## config.mk

```make
export PLATFORM = ihp-sg13g2
export DESIGN_NAME = lin_buff_ctrl
export DESIGN_NICKNAME = d
export VERILOG_FILES = /design/src/rtl/lin_buff_ctrl.sv
export SDC_FILE = /design/constraint.sdc
export NUM_CORES = 1
export LEC_CHECK = 0
export BUFFER_PORTS_ARGS = -buffer_cell sg13g2_buf_2
export CORE_UTILIZATION = 55
export DETAILED_ROUTE_END_ITERATION = 8
export PLACE_DENSITY_LB_ADDON = 0.3
export SYNTH_ARGS = -nofsm -noshare
export SYNTH_HDL_FRONTEND = slang
export SYNTH_SLANG_ARGS = --single-unit
```

## constraint.sdc

```tcl
create_clock -name clk -period 1.45 [get_ports clk]
set_clock_uncertainty 0.05 [all_clocks]
set_input_delay 0.3625 -clock clk [delete_from_list [all_inputs] [get_ports clk]]
set_output_delay 0.3625 -clock clk [all_outputs]
set_load 0.01 [all_outputs]
```

## src/rtl/lin_buff_ctrl.sv

```systemverilog
// lin_buff_ctrl
// Frame sequencer between the line-buffer kernel output and the HOG gradient
// stage. It arms one frame per start, forwards interior windows tagged with
// their top-left position and frame markers, drops row-wrap border windows,
// and then swallows the windows that straddle two frames before going idle.
module lin_buff_ctrl #(
   parameter int IMG_WIDTH    = 854,
   parameter int IMG_HEIGHT   = 480,
   parameter int BLOCK_WIDTH  = 3,
   parameter int BLOCK_HEIGHT = 3,
   parameter int COL_WIDTH    = 10,
   parameter int ROW_WIDTH    = 9
) (
   input  logic                 clk,
   input  logic                 rst,         // active-low, asynchronous
   input  logic                 start,
   input  logic                 k_valid,
   input  logic                 k_border,
   output logic                 k_ready,
   output logic                 m_valid,
   input  logic                 m_ready,
   output logic [COL_WIDTH-1:0] m_col,
   output logic [ROW_WIDTH-1:0] m_row,
   output logic                 m_sof,
   output logic                 m_eol,
   output logic                 m_eof,
   output logic                 busy,
   output logic                 frame_done,
   output logic                 border_err
);

   // Last valid top-left window position inside a frame.
   localparam logic [COL_WIDTH-1:0] LAST_COL = COL_WIDTH'(IMG_WIDTH - BLOCK_WIDTH);
   localparam logic [ROW_WIDTH-1:0] LAST_ROW = ROW_WIDTH'(IMG_HEIGHT - BLOCK_HEIGHT);

   // Number of windows between the last window of one frame and the first
   // window of the next; all of them mix pixels of two frames.
   localparam int SKIP = (BLOCK_HEIGHT - 1) * IMG_WIDTH + BLOCK_WIDTH - 1;

   // The flush reuses col/row as a raster counter over full image rows.
   // Its final drop lands at (BLOCK_WIDTH-2, BLOCK_HEIGHT-1); with a one-wide
   // kernel there is no partial row, so it ends at the end of the last full row.
   localparam int FL_ROW_I = (BLOCK_WIDTH > 1)  ? BLOCK_HEIGHT - 1 :
                             (BLOCK_HEIGHT > 1) ? BLOCK_HEIGHT - 2 : 0;
   localparam int FL_COL_I = (BLOCK_WIDTH > 1)  ? BLOCK_WIDTH - 2 : IMG_WIDTH - 1;

   localparam logic [COL_WIDTH-1:0] FL_LAST_COL = COL_WIDTH'(FL_COL_I);
   localparam logic [ROW_WIDTH-1:0] FL_LAST_ROW = ROW_WIDTH'(FL_ROW_I);
   localparam logic [COL_WIDTH-1:0] IMG_LAST_COL = COL_WIDTH'(IMG_WIDTH - 1);

   typedef enum logic [1:0] {
      ST_IDLE   = 2'd0,
      ST_STREAM = 2'd1,
      ST_FLUSH  = 2'd2
   } state_t;

   state_t               state_q;
   logic [COL_WIDTH-1:0] col_q;
   logic [ROW_WIDTH-1:0] row_q;
   logic                 start_pend_q;
   logic                 frame_done_q;
   logic                 border_err_q;

   // Next-value helpers for the position counters.
   logic [COL_WIDTH-1:0] col_d;
   logic [ROW_WIDTH-1:0] row_d;

   // Handshake/event decode.
   logic in_stream;
   logic in_flush;
   logic xfer;
   logic border_drop;
   logic flush_drop;
   logic col_at_last;
   logic row_at_last;
   logic flush_at_end;
   logic flush_row_end;

   assign in_stream     = (state_q == ST_STREAM);
   assign in_flush      = (state_q == ST_FLUSH);
   assign xfer          = in_stream & k_valid & ~k_border & m_ready;
   assign border_drop   = in_stream & k_valid & k_border;
   assign flush_drop    = in_flush & k_valid;
   assign col_at_last   = (col_q == LAST_COL);
   assign row_at_last   = (row_q == LAST_ROW);
   assign flush_at_end  = (col_q == FL_LAST_COL) & (row_q == FL_LAST_ROW);
   assign flush_row_end = (col_q == IMG_LAST_COL);

   // Counter advance values: +1 on the column, +1 on the row at a row wrap.
   always_comb begin
      col_d = col_q + COL_WIDTH'(1);
      row_d = row_q + ROW_WIDTH'(1);
   end

   // Kernel-side ready: idle back-pressures, border and flush windows are
   // always swallowed, interior windows pass the downstream ready straight through.
   always_comb begin
      k_ready = 1'b0;
      case (state_q)
         ST_STREAM: k_ready = k_border ? 1'b1 : m_ready;
         ST_FLUSH:  k_ready = 1'b1;
         default:   k_ready = 1'b0;
      endcase
   end

   // Downstream side: only interior windows while streaming; never looks at m_ready.
   assign m_valid = in_stream & k_valid & ~k_border;
   assign m_col   = col_q;
   assign m_row   = row_q;
   assign m_sof   = m_valid & (col_q == '0) & (row_q == '0);
   assign m_eol   = m_valid & col_at_last;
   assign m_eof   = m_valid & col_at_last & row_at_last;

   assign busy       = (state_q != ST_IDLE);
   assign frame_done = frame_done_q;
   assign border_err = border_err_q;

   // Frame sequencer: state, window position, pending start and status flags.
   always_ff @(posedge clk or negedge rst) begin
      if (!rst) begin
         state_q      <= ST_IDLE;
         col_q        <= '0;
         row_q        <= '0;
         start_pend_q <= 1'b0;
         frame_done_q <= 1'b0;
         border_err_q <= 1'b0;
      end else begin
         frame_done_q <= 1'b0;

         // A start while a frame is still running is remembered for later.
         if (start && (state_q != ST_IDLE)) begin
            start_pend_q <= 1'b1;
         end

         case (state_q)
            ST_IDLE: begin
               if (start || start_pend_q) begin
                  state_q      <= ST_STREAM;
                  start_pend_q <= 1'b0;
                  border_err_q <= 1'b0;
                  col_q        <= '0;
                  row_q        <= '0;
               end
            end

            ST_STREAM: begin
               if (xfer) begin
                  if (col_at_last) begin
                     col_q <= '0;
                     if (row_at_last) begin
                        row_q        <= '0;
                        state_q      <= (SKIP == 0) ? ST_IDLE : ST_FLUSH;
                        frame_done_q <= 1'b1;
                     end else begin
                        row_q <= row_d;
                     end
                  end else begin
                     col_q <= col_d;
                  end
               end
               // A border window is only legitimate right at a row wrap.
               if (border_drop && (col_q != '0)) begin
                  border_err_q <= 1'b1;
               end
            end

            ST_FLUSH: begin
               if (flush_drop) begin
                  if (flush_at_end) begin
                     col_q   <= '0;
                     row_q   <= '0;
                     state_q <= ST_IDLE;
                  end else if (flush_row_end) begin
                     col_q <= '0;
                     row_q <= row_d;
                  end else begin
                     col_q <= col_d;
                  end
               end
            end

            default: begin
               state_q <= ST_IDLE;
               col_q   <= '0;
               row_q   <= '0;
            end
         endcase
      end
   end

endmodule

```

## ihp-sg13g2_excerpts/config.mk

```make
# From ihp-sg13g2/config.mk (excerpt)
# The design's config.mk overrides what is set with ?=.
export DONT_USE_CELLS += \
sg13g2_lgcp_1 \
sg13g2_sighold \
sg13g2_slgcp_1 \
sg13g2_dfrbp_2
export CORE_MARGIN ?= 17.5
export PLACE_DENSITY ?= 0.65
export MIN_ROUTING_LAYER    ?= Metal2
export MAX_ROUTING_LAYER    ?= Metal5
```

## ihp-sg13g2_excerpts/tech.lef

```lef
# From ihp-sg13g2/lef/sg13g2_tech.lef (excerpt)
LAYER Metal2
  TYPE ROUTING ;
  DIRECTION VERTICAL ;
  PITCH 0.48 ;
  WIDTH 0.20 ;
END Metal2
LAYER Metal3
  TYPE ROUTING ;
  DIRECTION HORIZONTAL ;
  PITCH 0.42 ;
  WIDTH 0.20 ;
END Metal3
LAYER Metal4
  TYPE ROUTING ;
  DIRECTION VERTICAL ;
  PITCH 0.48 ;
  WIDTH 0.20 ;
END Metal4
LAYER Metal5
  TYPE ROUTING ;
  DIRECTION HORIZONTAL ;
  PITCH 0.42 ;
  WIDTH 0.20 ;
END Metal5
# From ihp-sg13g2/lef/sg13g2_stdcell.lef (excerpt)
SITE CoreSite
  CLASS CORE ;
  SIZE 0.48 BY 3.78 ;
END CoreSite
```

## ihp-sg13g2_excerpts/setRC.tcl

```tcl
# From ihp-sg13g2/setRC.tcl (excerpt)
# kohm/um and pF/um, for estimates until the routed wires are extracted.
set_layer_rc -layer Metal2 -resistance 2.53519E-03 -capacitance 1.69121E-04
set_layer_rc -layer Metal3 -resistance 1.54329E-03 -capacitance 1.82832E-04
set_layer_rc -layer Metal4 -resistance 6.31424E-04 -capacitance 1.66454E-04
set_layer_rc -layer Metal5 -resistance 6.84051E-04 -capacitance 8.57431E-05
set_wire_rc -signal -resistance 2.07259E-03 -capacitance 1.73072E-04
set_wire_rc -clock -resistance 2.48603E-03 -capacitance 1.44812E-04
```

## ihp-sg13g2_excerpts/cells.lib

```liberty
/* Excerpt of the cell library that the flow read, with its values unchanged. Cells: for some kinds
   of gate, the type with the most total area after synthesis (run 1). Some cells of the worst setup
   path after layout (run 1) are included. Some of that path's arcs have their delay table, in full.
   The other tables are samples, cut to their first index points. Other cells, attributes and tables
   are omitted. */
/* ihp-sg13g2/lib/sg13g2_stdcell_typ_1p20V_25C.lib */
library (sg13g2_stdcell_typ_1p20V_25C) {
  delay_model : table_lookup;
  capacitive_load_unit (1,pf);
  leakage_power_unit : "1pW";
  time_unit : "1ns";
  voltage_unit : "1V";
  nom_temperature : 25;
  nom_voltage : 1.2;
  operating_conditions (sg13g2_stdcell_typ_1p20V_25C) {
    process : 1;
    temperature : 25;
    voltage : 1.2;
  }
  lu_table_template (TIMING_DELAY_7x7ds1) {
    variable_1 : input_net_transition;
    variable_2 : total_output_net_capacitance;
  }
  power_lut_template (passive_POWER_7x1ds1) {
    variable_1 : input_transition_time;
  }
  cell (sg13g2_a21oi_1) {
    area : 9.072;
    pin (Y) {
      direction : "output";
      function : "!((A1*A2)+B1)";
      max_capacitance : 0.3;
      timing () {
        related_pin : "A2";
        timing_sense : negative_unate;
        timing_type : combinational;
        cell_rise (TIMING_DELAY_7x7ds1) {
          index_1 ("0.0186, 0.0966, 0.174, 0.3294, 0.6408, 1.263, 2.5074");
          index_2 ("0.001, 0.0234, 0.039, 0.0648, 0.108, 0.18, 0.3");
          values ( \
            "0.0549455, 0.186451, 0.276798, 0.42621, 0.675843, 1.09195, 1.7847", \
            "0.0831245, 0.219637, 0.310125, 0.459486, 0.709508, 1.12567, 1.81979", \
            "0.100136, 0.247476, 0.338835, 0.488364, 0.738427, 1.15533, 1.84734", \
            "0.12236, 0.296557, 0.393826, 0.546295, 0.796906, 1.21322, 1.90683", \
            "0.149599, 0.375366, 0.487611, 0.654506, 0.914106, 1.33362, 2.02739", \
            "0.180584, 0.486707, 0.627909, 0.826543, 1.11728, 1.56075, 2.26428", \
            "0.221985, 0.635455, 0.826465, 1.08257, 1.43728, 1.94731, 2.70578" \
          );
        }
      }
    }
    pin (A1) {
      direction : "input";
      capacitance : 0.00301392;
    }
    pin (A2) {
      direction : "input";
      capacitance : 0.00304949;
    }
    pin (B1) {
      direction : "input";
      capacitance : 0.00287829;
    }
  }
  cell (sg13g2_buf_8) {
    area : 23.5872;
    pin (X) {
      direction : "output";
      function : "A";
      max_capacitance : 2.4;
      timing () {
        related_pin : "A";
        timing_sense : positive_unate;
        timing_type : combinational;
        cell_fall (TIMING_DELAY_7x7ds1) {
          index_1 ("0.0186, 0.0966, 0.174, 0.3294, 0.6408, 1.263, 2.5074");
          index_2 ("0.001, 0.1872, 0.312, 0.5184, 0.864, 1.44, 2.4");
          values ( \
            "0.0630408, 0.128584, 0.164302, 0.222447, 0.319423, 0.480942, 0.749679", \
            "0.100198, 0.166951, 0.202729, 0.260967, 0.357986, 0.519298, 0.787991", \
            "0.124937, 0.193854, 0.229647, 0.287936, 0.384826, 0.546217, 0.814808", \
            "0.160674, 0.234479, 0.270332, 0.328381, 0.425315, 0.58644, 0.855168", \
            "0.209615, 0.292884, 0.329405, 0.386781, 0.483137, 0.643491, 0.912004", \
            "0.270826, 0.368124, 0.405768, 0.465241, 0.5607, 0.720198, 0.98756", \
            "0.347584, 0.465706, 0.509064, 0.569767, 0.666411, 0.82741, 1.09411" \
          );
        }
      }
    }
    pin (A) {
      direction : "input";
      capacitance : 0.00856578;
    }
  }
  cell (sg13g2_dfrbpq_1) {
    area : 48.9888;
    cell_leakage_power : 510.516;
    pin (Q) {
      direction : "output";
      function : "IQ";
      max_capacitance : 0.3;
    }
    pin (CLK) {
      direction : "input";
      capacitance : 0.00276968;
      internal_power () {
        rise_power (passive_POWER_7x1ds1) {
          index_1 ("0.0186, 0.0966");
          values ( \
            "0.0110468, 0.0106605" \
          );
        }
      }
    }
    pin (D) {
      direction : "input";
      capacitance : 0.00141962;
    }
    pin (RESET_B) {
      direction : "input";
      capacitance : 0.00508666;
    }
    ff (IQ,IQN) {
      clear : "RESET_B'";
      clocked_on : "CLK";
      next_state : "D";
    }
  }
  cell (sg13g2_nor2_1) {
    area : 7.2576;
    cell_leakage_power : 82.9235;
    pin (Y) {
      direction : "output";
      function : "!(A+B)";
      max_capacitance : 0.3;
    }
    pin (A) {
      direction : "input";
      capacitance : 0.00304068;
    }
    pin (B) {
      direction : "input";
      capacitance : 0.00291906;
    }
  }
  cell (sg13g2_o21ai_1) {
    area : 9.072;
    cell_leakage_power : 126.64;
    pin (Y) {
      direction : "output";
      function : "!((A1+A2)*B1)";
      max_capacitance : 0.3;
    }
    pin (A1) {
      direction : "input";
      capacitance : 0.00337155;
    }
    pin (A2) {
      direction : "input";
      capacitance : 0.0033406;
    }
    pin (B1) {
      direction : "input";
      capacitance : 0.00320963;
    }
  }
  cell (sg13g2_or3_1) {
    area : 12.7008;
    pin (X) {
      direction : "output";
      function : "(A+B+C)";
      max_capacitance : 0.3;
      timing () {
        related_pin : "A";
        timing_sense : positive_unate;
        timing_type : combinational;
        cell_fall (TIMING_DELAY_7x7ds1) {
          index_1 ("0.0186, 0.0966, 0.174, 0.3294, 0.6408, 1.263, 2.5074");
          index_2 ("0.001, 0.0234, 0.039, 0.0648, 0.108, 0.18, 0.3");
          values ( \
            "0.132965, 0.207909, 0.245782, 0.305111, 0.401713, 0.561634, 0.828192", \
            "0.159973, 0.235072, 0.273302, 0.332383, 0.429097, 0.589222, 0.855583", \
            "0.178827, 0.255109, 0.293378, 0.352727, 0.449475, 0.60967, 0.876495", \
            "0.206622, 0.286128, 0.324857, 0.384753, 0.481679, 0.642128, 0.908467", \
            "0.24427, 0.330144, 0.37013, 0.430836, 0.528326, 0.689079, 0.955634", \
            "0.289258, 0.387902, 0.430569, 0.492616, 0.591322, 0.751431, 1.01868", \
            "0.342983, 0.462711, 0.511699, 0.57969, 0.682165, 0.843963, 1.11106" \
          );
        }
      }
    }
    pin (A) {
      direction : "input";
      capacitance : 0.00259423;
    }
    pin (B) {
      direction : "input";
      capacitance : 0.00252763;
    }
    pin (C) {
      direction : "input";
      capacitance : 0.00240308;
    }
  }
}
```

# After elaboration in Yosys (flattened, before gate mapping)
# Cells that the tools add are included.
[op_classes] n_addsub=2 eq_ne=15 n_mux=34 n_bitwise=11 n_reduce_logical=13
[op_table] op="two-way mux 9 bit" n=7
[op_table] op="two-way mux 10 bit" n=6
[op_table] op="one-hot mux 10 bit (3 select lines)" n=1
[op_table] op="one-hot mux 9 bit (3 select lines)" n=1
[op_table] op="== test 10 bit, second input constant" n=2
[op_table] op="two-way mux 2 bit" n=6
[op_table] op="!= test 2 x 1 -> 1 bit, second input constant" n=6
[op_table] op="adder 10 x 1 -> 10 bit, second input constant" n=1
[op_table] op="bitwise AND 1 bit" n=10
[op_table] op="== test 10 x 1 -> 1 bit, second input constant" n=1
[op_table] op="zero test 10 bit" n=1
[op_table] op="two-way mux 1 bit" n=10
[op_table] op="nonzero test 10 bit" n=1
[op_table] op="adder 9 x 1 -> 9 bit, second input constant" n=1
[op_table] op="== test 9 x 2 -> 1 bit, second input constant" n=1
[op_table] op="== test 9 bit, second input constant" n=1
[op_table] op="zero test 9 bit" n=1
[op_table] op="one-hot mux 2 bit (3 select lines)" n=1
[op_table] op="AND reduction 3 bit" n=2
[op_table] op="AND reduction 6 bit" n=1
[op_table] op="AND reduction 5 bit" n=1
[op_table] op="one-hot mux 1 bit (2 select lines)" n=2
[op_table] op="nonzero test 2 bit" n=2
[op_table] op="!= test 3 x 1 -> 1 bit, second input constant" n=1
[op_table] op="7 further kinds" n=8
[word_totals] register_bits=24 out_inout_bits=27 word_cells=81

# Logic depth before layout (Yosys ltp)
# Gate-level depths: netlist (run 1).
[depth] depth_word=6 depth_mapped=8

# Worst setup path before layout (run 1)
# No wires, ideal clock.
[synth_timing] kind="reg-to-output" from="reg col_q[4], in the netlist m_col[4]" to="out m_eof" arrival_ns=0.929 required_ns=1.038 setup_slack_ns=0.109 path_stages_with_launch=5 n_path_buf=0 path_cell_list="dfrbpq_1 > nand4_1 > or4_1 > nor3_1 > and2_1"
[synth_via] elab_chain_cells=3
[synth_lines] item="start: declaration" line="58" text="logic [COL_WIDTH-1:0] col_q;"
[synth_lines] item="start signal: assignment" line="158" text="col_q <= col_d;"
[synth_lines] item="start signal: assignment" line="177" text="col_q <= col_d;"
[synth_lines] item="== test 10 bit" line="84" text="assign col_at_last = (col_q == LAST_COL);"
[synth_lines] item="bitwise AND 1 bit"
[synth_lines] item="net m_eol" line="25" text="output logic m_eol,"
[synth_lines] item="bitwise AND 1 bit" line="112" text="assign m_eof = m_valid & col_at_last & row_at_last;"
[synth_lines] item="end: declaration" line="26" text="output logic m_eof,"
# The timed path passes the listed nets, and every way through them passes these cells.

# Worst setup path after layout (run 1)
[layout_timing] from="reg col_q[5], in the netlist m_col[5]" to="reg row_q[7], in the netlist m_row[7]"
[layout_via] elab_chain_cells=5 elab_cells_between_ends=10 cone_classes="eq/ne (5); mux (3); bitwise (1); reduce/logical (1)"
[layout_lines] item="== test 10 x 1 -> 1 bit" line="86" text="assign flush_at_end = (col_q == FL_LAST_COL) & (row_q == FL_LAST_ROW);"
[layout_lines] item="bitwise AND 1 bit" line="86"
[layout_lines] item="two-way mux 9 bit" line="169" text="if (flush_at_end) begin"
[layout_lines] item="two-way mux 9 bit" line="168" text="if (flush_drop) begin"
[layout_lines] item="one-hot mux 9 bit (3 select lines)" line="135" text="case (state_q)"
[layout_lines] item="end signal: assignment" line="155" text="row_q <= row_d;"
[layout_lines] item="end signal: assignment" line="175" text="row_q <= row_d;"
[layout_lines] item="end: declaration" line="59" text="logic [ROW_WIDTH-1:0] row_q;"
# Parallel ways exist; a longest one is shown, timed or not. The select of a mux whose other input is x is not followed.
# A chain may end at the register's enable or synchronous reset.

# The excerpt's cells in the synthesized netlist (run 1)
[synth_cell_usage] cell_type="dfrbpq_1" n=24 area_um2=1175.7
[synth_cell_usage] cell_type="nor2_1" n=20 area_um2=145.2
[synth_cell_usage] cell_type="o21ai_1" n=13 area_um2=117.9
[synth_cell_usage] cell_type="or3_1" n=7 area_um2=88.9
[synth_cell_usage] cell_type="a21oi_1" n=9 area_um2=81.6
[synth_cell_usage] cell_type="types not in the excerpt (22)" n=89 area_um2=947.0
[synth_cell_usage] cell_type="total" n=162 area_um2=2556.4

# Slew, load and delay along the final worst setup path (run 1)
# Loads are pin plus wire capacitance. Wire resistance can move a delay away from a plain table lookup.
[layout_launch] kind="reg-to-reg" launch_clock_arrival_ns=0.1992
[layout_arcs] cell_type="dfrbpq_2" arc="CLK -> Q" edges="rise -> fall" input_wire_delay_ns=0.0000 in_slew_ns=0.0683 load_cap_pF=0.0151 arc_delay_ns=0.2099
[layout_arcs] cell_type="or3_1" arc="A -> X" edges="fall -> fall" input_wire_delay_ns=0.0000 in_slew_ns=0.0361 load_cap_pF=0.0104 arc_delay_ns=0.1703
[layout_arcs] cell_type="or4_1" arc="B -> X" edges="fall -> fall" input_wire_delay_ns=0.0001 in_slew_ns=0.0550 load_cap_pF=0.0136 arc_delay_ns=0.2424
[layout_arcs] cell_type="buf_1" arc="A -> X" edges="fall -> fall" input_wire_delay_ns=0.0001 in_slew_ns=0.0760 load_cap_pF=0.0047 arc_delay_ns=0.0862
[layout_arcs] cell_type="a22oi_1" arc="A1 -> Y" edges="fall -> rise" input_wire_delay_ns=0.0000 in_slew_ns=0.0261 load_cap_pF=0.0119 arc_delay_ns=0.1207
[layout_arcs] cell_type="nand2b_2" arc="B -> Y" edges="rise -> fall" input_wire_delay_ns=0.0002 in_slew_ns=0.1385 load_cap_pF=0.0106 arc_delay_ns=0.0830
[layout_arcs] cell_type="buf_8" arc="A -> X" edges="fall -> fall" input_wire_delay_ns=0.0002 in_slew_ns=0.0612 load_cap_pF=0.0330 arc_delay_ns=0.0946
[layout_arcs] cell_type="buf_8" arc="A -> X" edges="fall -> fall" input_wire_delay_ns=0.0004 in_slew_ns=0.0284 load_cap_pF=0.0180 arc_delay_ns=0.0737
[layout_arcs] cell_type="buf_16" arc="A -> X" edges="fall -> fall" input_wire_delay_ns=0.0001 in_slew_ns=0.0224 load_cap_pF=0.0377 arc_delay_ns=0.0714
[layout_arcs] cell_type="or3_1" arc="C -> X" edges="fall -> fall" input_wire_delay_ns=0.0003 in_slew_ns=0.0228 load_cap_pF=0.0111 arc_delay_ns=0.1478
[layout_arcs] cell_type="a21oi_1" arc="A2 -> Y" edges="fall -> rise" input_wire_delay_ns=0.0002 in_slew_ns=0.0584 load_cap_pF=0.0033 arc_delay_ns=0.0830
[layout_capture] arrival_ns=1.5838 required_ns=1.4813 setup_slack_ns=-0.1025

==> reports/metrics.cfg, run 1 <==
[synth]
ys_ff_latch = 24
synth_compound_area_share_pct = 12.1
synth_most_common_cell = dfrbpq_1
synth.distinct_cells = 27
synth_top_area_cell = dfrbpq_1
synth-simple-area-share_pct = 33.4
synth_cells = 162
synth-seq-area-share_pct = 46.0
yosys_warnings = 1
synth.area.top_cells = dfrbpq_1 (46%), nor2_1 (5.7%), o21ai_1 (4.6%)
syn_area_per_cell_um2 = 15.8
yosys.area.top_type_share_pct = 46.0
synthXorXnorAreaFrac_pct = 4.54
synth_comb_area_leader = simple AND/OR/NAND/NOR gates
syn_nets = 168
synth_top_cells_by_count = dfrbpq_1 (24), nor2_1 (20), o21ai_1 (13)
synthFlopType = dfrbpq_1
synthMuxAreaShare_pct = 0.710
syn_area_um2 = 2560

[routing]
drtAntennaViolNets = 0
wirelength_um = 6090
num_vias = 1520
drt_iter0_markers = 148
drc = 0
viasPerCell = 6.20
firstDrtPassIters = 4
post_drt_wl_per_cell_um = 24.8

[floorplan]
die-area_um2 = 10600
initial_core_util_pct = 58.8
core_region_area_um2 = 4350
die_y_um = 103
fp-row-count = 17
pin_count = 33
dieWidth_um = 103
nWellTaps = 0

[setup_path]
worst-setup-path-type = register to register
critPathArrivalTime_ns = 1.58
reg2reg_to = m_row[7]$_DFFE_PN0P_
cp_slowest_cell = or4_1
cp-end-kind = register
regToRegSetupSlack_ns = -0.10
cpPeakStageDelay_ns = 0.24
crit_chain = or3_1 > or4_1 > buf_1 > a22oi_1 > nand2b_2 > buf_8 > buf_8 > buf_16 > or3_1 > a21oi_1
cp.required_ns = 1.48
rr_startpoint = m_col[5]$_DFFE_PN0P_
rr_worst_depth = 10
crit_fanout = 8
startpoint_type = register

[cts]
clock_sinks = 24
cts_tree = done
numCtsBuffers = 5
clock_path_buffers = 2
insertion_delay_ns = 0.20
htree_levels = 2
cts.clk_slew.worst_paths_ns = 0.07
cts_root_buf = buf_2

[sta]
rsz0062_at_grt = true
setup_viol = 12
drv_fanout = 0
worst_pin_slew_ns = 0.227
final.setup.tns_ns = -0.692
hold_viol_final = 0
hold_ws_ns = 0.257
slew_violations = 0
period_share_pct = 107
max-slew-margin-rel_pct = 90.9
fmax_mhz = 644
finalCriticalPeriod_ns = 1.55
setup_ws_ns = -0.102

[grt]
grt_max_degree = 9
grt_pass1_vias = 1447
grt_pass1_wl_um = 9010
grt_usage_pct = 7.48
overflow = 0
antenna_found_initial = 0

[pwr]
powerDensity_nw_per_um2 = 492
ir_drop_v = 0.00413
totalPowerFinal_mw = 1.71
power.leakage_nw = 76.8

[finish]
syn_to_final_growth_pct = 36.3
drive_above_1_share_pct = 30.2
fin_util_pct = 80.1
layout.cells.non_filler = 245
nNetsFinal = 253
antenna_cells = 0

[place]
gp_congestion = 0.492
place_hpwl_um = 4160
io_buffers = 32
dp.cells = 227

[min_path]
hold_start = border_err$_DFFE_PN0P_
whs_endpoint = border_err$_DFFE_PN0P_
min_path_type = register to register
min_path_cells = 2

[status]
status = finished with violations
violations = setup timing

[run]
max_cap_viol_count = 0

==> layer usage <==
layer,track usage [%],vias up,part of all wire [%],wire length (um)
Metal5,0,-,0,0
Metal4,0.184,0,7.5,457
Metal3,10.1,72,38,2300
Metal1,-,762,-,-
Metal2,21.2,686,55,3330
==> report_power, final <==
part / switching [mW] / internal, mW
sequential: 0.0499 / 1.00
combinational: 0.250 / 0.212
clock: 0.131 / 0.0691
total: 0.431 / 1.28
==> registers in the layout (all words and copies together), names as in the netlist <==
name and count:
border_err 1, frame_done 1, state_q 2, m_col 10, m_row 9, start_pend_q 1
==> critical path: cells and delay by family (launching register included) <==
kind                   cells  cell delay [ns]
AND/OR/NAND/NOR            4             0.64
buffers and inverters      4             0.32
flip-flops                 1             0.21
AO/OA/AOI/OAI              2             0.20
==> through the flow <==
stage	instance area (um2)	setup WS (ns)
final	3480	-0.102
after detailed placement	3040	-0.0474
after global routing	3480	-0.195
after floorplan	2560	0.109
after global placement	3040	0.0105
after CTS	3260	-0.0782
==> repair_timing <==
action                                  4_1_cts  5_1_grt
endpoints found under the setup margin        7       18
gates resized for setup                      14       28
setup buffers                                11        3
gates cloned                                  0        0
hold buffers                                  0        0
hold endpoints to repair                      0        0
pin swaps                                     6        8
==> layout make-up <==
| cell class | instances | area [um2] |
|---|---|---|
| flip-flops and latches | 24 | 1190 |
| repair buffers | 80 | 818 |
| fillers | 190 | 865 |
| clock buffers | 5 | 45.4 |
| multi-input cells | 132 | 1410 |
| inverters | 4 | 21.8 |
==> cell families after synthesis <==
| group | count (synthesis) |
|---|---|
| AO/OA/AOI/OAI | 31 |
| XOR/XNOR | 8 |
| buffers and inverters | 6 |
| multiplexers | 1 |
| flip-flops | 24 |
| AND/OR/NAND/NOR | 92 |
==> layout by cell type, fill, tap and decap left out <==
| cell type | count |
|---|---|
| buf_4 | 1 |
| buf_8 | 3 |
| inv_1 | 4 |
| nand2b_1 | 8 |
| buf_2 | 42 |
| xor2_1 | 6 |
| nor2_1 | 20 |
| and4_1 | 1 |
| dfrbpq_2 | 8 |
| a221oi_1 | 1 |
| dfrbpq_1 | 16 |
| and3_1 | 2 |
| a21oi_1 | 4 |
| a22oi_1 | 3 |
| nor3_1 | 2 |
| nor3_2 | 2 |
| nor4_1 | 2 |
| nand4_1 | 8 |
| or4_1 | 1 |
| a21oi_2 | 5 |
| nand2_2 | 3 |
| nor4_2 | 5 |
| buf_16 | 3 |
| and2_1 | 7 |
| o21ai_1 | 13 |
| xnor2_1 | 2 |
| or3_1 | 7 |
| nand3_1 | 5 |
| mux2_1 | 1 |
| or2_1 | 2 |
| nand2_1 | 9 |
| nor2b_1 | 6 |
| a21o_1 | 5 |
| nor2b_2 | 1 |
| buf_1 | 36 |
| nand2b_2 | 1 |
==> worst max path at each step <==
stage                           startpoint                    to  slack (ns)  depth (start not counted)
finish                m_col[5]$_DFFE_PN0P_  m_row[7]$_DFFE_PN0P_       -0.10                         10
global route        state_q[0]$_DFFE_PN0P_                 m_sof       -0.19                          6
CTS                   m_col[4]$_DFFE_PN0P_                 m_sof       -0.08                          5
detailed placement                 m_ready  m_col[9]$_DFFE_PN0P_       -0.05                          8
global placement                   m_ready  m_col[7]$_DFFE_PN0P_        0.01                          8
floorplan             m_col[4]$_DFFE_PN0P_                 m_eof        0.11                          4
No activity file was read; power rests on OpenSTA's default activity.
==> inputs of run 2 (changes only) <==
--- a/config.mk
+++ b/config.mk
@@ -5,10 +5,13 @@
 export SDC_FILE = /design/constraint.sdc
 export NUM_CORES = 1
 export LEC_CHECK = 0
+export ABC_AREA = 1
 export BUFFER_PORTS_ARGS = -buffer_cell sg13g2_buf_2
-export CORE_UTILIZATION = 55
+export CORE_UTILIZATION = 56
+export CTS_BUF_LIST = sg13g2_buf_16
 export DETAILED_ROUTE_END_ITERATION = 8
 export PLACE_DENSITY_LB_ADDON = 0.3
+export SETUP_SLACK_MARGIN = 0.05
 export SYNTH_ARGS = -nofsm -noshare
 export SYNTH_HDL_FRONTEND = slang
 export SYNTH_SLANG_ARGS = --single-unit
==> run 2 against run 1 <==
  * The run now ends clean
  * Clock-buffer cell count stayed put
  * Register-to-register slack gained 0.24 ns
  * Maximum frequency is 17% higher
  * Synthesized area is 11% higher
  * Routed wire length about the same
  * Sequential share of layout area down 1.4 points
==> reports/metrics.cfg, run 2 <==
[pwr]
ir_drop_v = 0.0130
power.leakage_nw = 95.6
powerDensity_nw_per_um2 = 824

[setup_path]
cp_slowest_cell = dfrbpq_1
startpoint_type = register
path_buf_inv = 1
worst-setup-path-type = register to primary output
rr_worst_depth = 11
crit_fanout = 7
critPathArrivalTime_ns = 0.92
cp.required_ns = 1.04
regToRegSetupSlack_ns = 0.14
reg2reg_to = m_row[1]$_DFFE_PN0P_
crit_family = simple AND/OR/NAND/NOR gates
cp-end-kind = primary output
crit_chain = nand3_1 > nand3b_1 > nor3_2 > buf_2
rr_startpoint = m_col[1]$_DFFE_PN0P_
cpPeakStageDelay_ns = 0.26

[synth]
syn_area_um2 = 2840
synth-seq-area-share_pct = 41.4
syn_area_per_cell_um2 = 12.3
synth_top_area_cell = dfrbpq_1
synth_top_cells_by_count = nand2_1 (69), nor2_1 (43), dfrbpq_1 (24)
yosys.area.top_type_share_pct = 41.4
synth.area.top_cells = dfrbpq_1 (41%), nand2_1 (18%), nor2_1 (11%)
syn_nets = 237
synth_cells = 231
ys_ff_latch = 24
yosys_warnings = 1
synth_most_common_cell = nand2_1
synthFlopType = dfrbpq_1
synth.distinct_cells = 24

[cts]
clock_sinks = 24
insertion_delay_ns = 0.13
cts_tree = done
cts_root_buf = buf_16
numCtsBuffers = 5
htree_levels = 2
clock_path_buffers = 2
cts.clk_slew.worst_paths_ns = 0.02

[sta]
period_share_pct = 91.7
worst_pin_slew_ns = 0.242
fmax_mhz = 752
finalCriticalPeriod_ns = 1.33
max-slew-margin-rel_pct = 90.3
final.setup.tns_ns = 0
rsz0062_at_grt = true
hold_viol_final = 0
setup_viol = 0
drv_fanout = 0
hold_ws_ns = 0.250
slew_violations = 0

[finish]
largest_reg_flops = 10
nNetsFinal = 298
antenna_cells = 0
nFillCells = 239
drive_above_1_share_pct = 23.4
final_cell_mix = nand2_1 (66), nor2_1 (41), buf_2 (37), dfrbpq_1 (22), inv_1 (20)
syn_to_final_growth_pct = 26.7
layout_commonest_cell = nand2_1

[min_path]
min_path_cells = 2
min_path_type = register to register
whs_endpoint = border_err$_DFFE_PN0P_
hold_start = border_err$_DFFE_PN0P_

[status]
status = completed

[floorplan]
nWellTaps = 0
pin_count = 33
dieWidth_um = 106
initial_core_util_pct = 59.1
fp-row-count = 18
die_y_um = 106
core_region_area_um2 = 4800
die-area_um2 = 11300

[routing]
drc = 0
wl_metal2_um = 3240
num_vias = 1623
metal4_length_um = 225
post_drt_wl_per_cell_um = 21.0
drtAntennaViolNets = 0
firstDrtPassIters = 4
wirelength_um = 6080
drt_iter0_markers = 119
wl_metal3_um = 2620
viasPerCell = 5.60

[grt]
grt_pass1_vias = 1608
overflow = 0
grt_pass1_wl_um = 9610
grt_max_degree = 9
antenna_found_initial = 0
grt_usage_pct = 7.77

[place]
gp_congestion = 0.470
io_buffers = 32
place_hpwl_um = 4570

[run]
max_cap_viol_count = 0

[run 2: cells by family (layout without fill, tap and decap cells)]
| family | count (synthesis) | after routing | synth area share (%) |
|---|---|---|---|
| flops | 24 | 24 | 41.4 |
| buf+inv | 25 | 84 | 5.37 |
| simple gates | 158 | 158 | 44.8 |
| compound gates | 20 | 20 | 6.39 |
| xor+xnor | 4 | 4 | 2.05 |
[run 2: layout make-up]
class                   count  area (um2)  share of cell area [%]
clock buffers               5         227                    6.31
repair buffers             55         490                    13.6
multi-input cells         182        1560                    43.3
flip-flops and latches     24        1180                    32.8
inverters                  24         142                    3.94
[run 2: report_power, final]
part           switching [mW]  internal, mW
sequential             0.0631          1.10
combinational           0.693         0.413
clock                   0.196         0.502
total                   0.952          2.01
[run 2: what timing repair did]
item / 4_1_cts / 5_1_grt
hold buffers: 0 / 0
setup buffers: 0 / 4
setup endpoints to repair: 2 / 15
pin swaps: 0 / 4
resized for setup: 2 / 15
[run 2: metal layers]
layer	up-vias	GRT usage [%]	share of wire, %
Metal1	870	-	-
Metal5	-	0	0
Metal4	0	0	3.7
Metal3	43	12.0	43
Metal2	710	20.0	53
[run 2: worst max path at each step]
stage,from,slack [ns],end,cells after the start
detailed placement,k_valid,0.02,m_col[4]$_DFFE_PN0P_,11
CTS,m_col[0]$_DFFE_PN0P_,0.05,m_eof,7
floorplan,k_valid,0.19,m_sof,4
global placement,k_valid,0.07,m_sof,6
finish,m_row[6]$_DFFE_PN0P_,0.12,m_eof,4
global route,m_row[3]$_DFFE_PN0P_,0.009,m_eof,5
[run 2: worst register-to-register path: cells and delay by family (launching register included)]
kind / cells / stage delay [ns]
and+or+nand+nor: 7 / 0.47
DFF: 1 / 0.17
buffers and inverters: 3 / 0.31
AOI/OAI and AO/OA: 1 / 0.19
[run 2: per-stage QoR]
stage / util (%) / worst slack [ns] / cells / power (mW) / cell area, um2
final: 74.9 / 0.120 / 290 / 2.96 / 3600
after global routing: 74.9 / 0.00944 / 290 / 3.13 / 3600
after CTS: 73.1 / 0.0474 / 286 / 2.92 / 3510
after detailed placement: 68.2 / 0.0204 / 281 / 2.20 / 3270
after global placement: 68.2 / 0.0729 / 281 / 2.17 / 3270
after floorplan: - / 0.186 / 231 / 1.80 / 2840
==> inputs of run 3 (changes only) <==
==> constraint.sdc (replaced) <==
create_clock -name clk -period 1.45 [get_ports clk]
set_clock_uncertainty 0.05 [all_clocks]
set_input_delay 0.29 -clock clk [delete_from_list [all_inputs] [get_ports clk]]
set_output_delay 0.29 -clock clk [all_outputs]
set_load 0.01 [all_outputs]
==> run 3 against run 2 <==
  * Clock power fell by 1%
  * Critical path type unchanged
  * Maximum frequency increased by 1.4%
  * Worst hold slack better by 0.017 ns
  * Combinational power decreased by 8%
  * Sequential power about the same
  * Via count decreased by 0.80%
  * Worst setup slack better by 0.018 ns
  * Routed wire length is 4.8% lower
==> reports/metrics.cfg, run 3 (synthesized netlist as in run 2, its figures left out) <==
[status]
status = completed

[setup_path]
rr_worst_depth = 10
path_buf_inv = 2
reg2reg_to = m_row[7]$_DFFE_PN0P_
startpoint_type = register
cpPeakStageDelay_ns = 0.22
crit_family = simple AND/OR/NAND/NOR gates
cp.required_ns = 1.11
crit_fanout = 4
critPathArrivalTime_ns = 0.97
cp-end-kind = primary output
cp_slowest_cell = dfrbpq_1
cp.depth = 5
crit_chain = nand2_2 > nor3_2 > inv_2 > nor4_2 > buf_2
regToRegSetupSlack_ns = 0.18
worst-setup-path-type = register to primary output
rr_startpoint = state_q[0]$_DFFE_PN0P_

[place]
io_buffers = 32
placed_cell_area_um2 = 3180
place_hpwl_um = 4300
gp_congestion = 0.470

[cts]
holdBufCountCts = 0
htree_levels = 2
clock_path_buffers = 2
cts_tree = done
numCtsBuffers = 5
cts.clk_slew.worst_paths_ns = 0.02
insertion_delay_ns = 0.13
cts_root_buf = buf_16
clock_sinks = 24

[finish]
largest_reg_flops = 10
layout_commonest_cell = nand2_1
drive_above_1_share_pct = 22.3
antenna_cells = 0
nNetsFinal = 290
final_area_um2 = 3510
syn_to_final_growth_pct = 23.8
final_cell_mix = nand2_1 (68), nor2_1 (41), buf_2 (34), inv_1 (21), dfrbpq_1 (21)

[sta]
hold_viol_final = 0
finalCriticalPeriod_ns = 1.31
slew_violations = 0
setup_viol = 0
rsz0062_at_grt = false
drv_fanout = 0
worst_pin_slew_ns = 0.252
period_share_pct = 90.5
final.setup.tns_ns = 0
max-slew-margin-rel_pct = 90.0
fmax_mhz = 762

[floorplan]
die-area_um2 = 11300
nWellTaps = 0
fp-row-count = 18
pin_count = 33
die_y_um = 106
initial_core_util_pct = 59.1
core_region_area_um2 = 4800
dieWidth_um = 106

[grt]
antenna_found_initial = 0
grt_usage_pct = 7.42
grt_max_degree = 9
overflow = 0
grt_pass1_vias = 1577
grt_pass1_wl_um = 9230

[min_path]
min_path_cells = 2
min_path_type = register to register
whs_endpoint = border_err$_DFFE_PN0P_
hold_start = border_err$_DFFE_PN0P_

[pwr]
power.leakage_nw = 98.4
ir_drop_v = 0.00637
powerDensity_nw_per_um2 = 827

[routing]
post_drt_wl_per_cell_um = 20.5
firstDrtPassIters = 4
wl_metal3_um = 2560
wl_metal2_um = 2940
num_vias = 1610
drtAntennaViolNets = 0
wirelength_um = 5790
viasPerCell = 5.71
metal4_length_um = 295
drt_iter0_markers = 103
drc = 0

[run]
max_cap_viol_count = 0

==> run 3: changes by cell type in the layout (fill, tap and decap cells not counted), moves of 2 or more <==
cell     delta
buf_1       -4
buf_2       -3
nand2_1     +2
nand2_2     -2
==> run 3: worst max-delay path by stage <==
stage	start	end	slack [ns]
3_5_place_dp	k_valid	m_row[7]$_DFFE_PN0P_	0.10
3_3_place_gp	m_col[1]$_DFFE_PN0P_	m_row[2]$_DFFE_PN0P_	0.15
5_1_grt	m_col[3]$_DFFE_PN0P_	m_sof	0.05
2_1_floorplan	k_valid	m_col[4]$_DFFE_PN0P_	0.30
6_report	state_q[0]$_DFFE_PN0P_	m_sof	0.14
4_1_cts	m_col[1]$_DFFE_PN0P_	m_eof	0.06
==> run 3: final cells by class <==
| class | count | area [um2] |
|---|---|---|
| clock buffers | 5 | 227 |
| fillers | 248 | 1290 |
| inverters | 24 | 140 |
| multi-input cells | 182 | 1550 |
| flip-flops and latches | 24 | 1180 |
| repair buffers | 47 | 410 |
==> run 3: stage by stage <==
stage / std cells / setup WS, ns / hold WS [ns] / util (%) / power, mW
floorplan: 231 / 0.300 / 0.251 / - / 1.80
global placement: 271 / 0.154 / 0.237 / 66.3 / 2.12
detailed placement: 271 / 0.104 / 0.256 / 66.3 / 2.14
CTS: 276 / 0.0615 / 0.264 / 71.4 / 2.85
global route: 282 / 0.0546 / 0.275 / 73.2 / 3.08
finish: 282 / 0.138 / 0.268 / 73.2 / 2.90
==> run 3: power by group <==
group / internal [mW] / total [mW] / switching (mW)
logic: 0.386 / 1.02 / 0.637
clock network: 0.501 / 0.690 / 0.189
registers: 1.10 / 1.19 / 0.0907
total: 1.99 / 2.90 / 0.916
==> run 3: what timing repair did <==
item / CTS / global route
gates resized for setup: 2 / 11
setup buffers: 0 / 6
pin swaps: 0 / 3
endpoints found under the setup margin: 1 / 11
==> run 3: layer usage <==
| metal | GRT usage [%] | part of all wire, % | vias to the layer above |
|---|---|---|---|
| Metal4 | 0 | 5.1 | 0 |
| Metal1 | - | - | 852 |
| Metal2 | 18.8 | 51 | 702 |
| Metal3 | 11.7 | 44 | 56 |
| Metal5 | 0 | 0 | - |
==> run 3: worst min-delay path, delay by kind of cell, from the launching register on <==
family / cells / cell delay, ns
compound gates: 1 / 0.07
flops: 1 / 0.18
buf+inv: 1 / 0.03
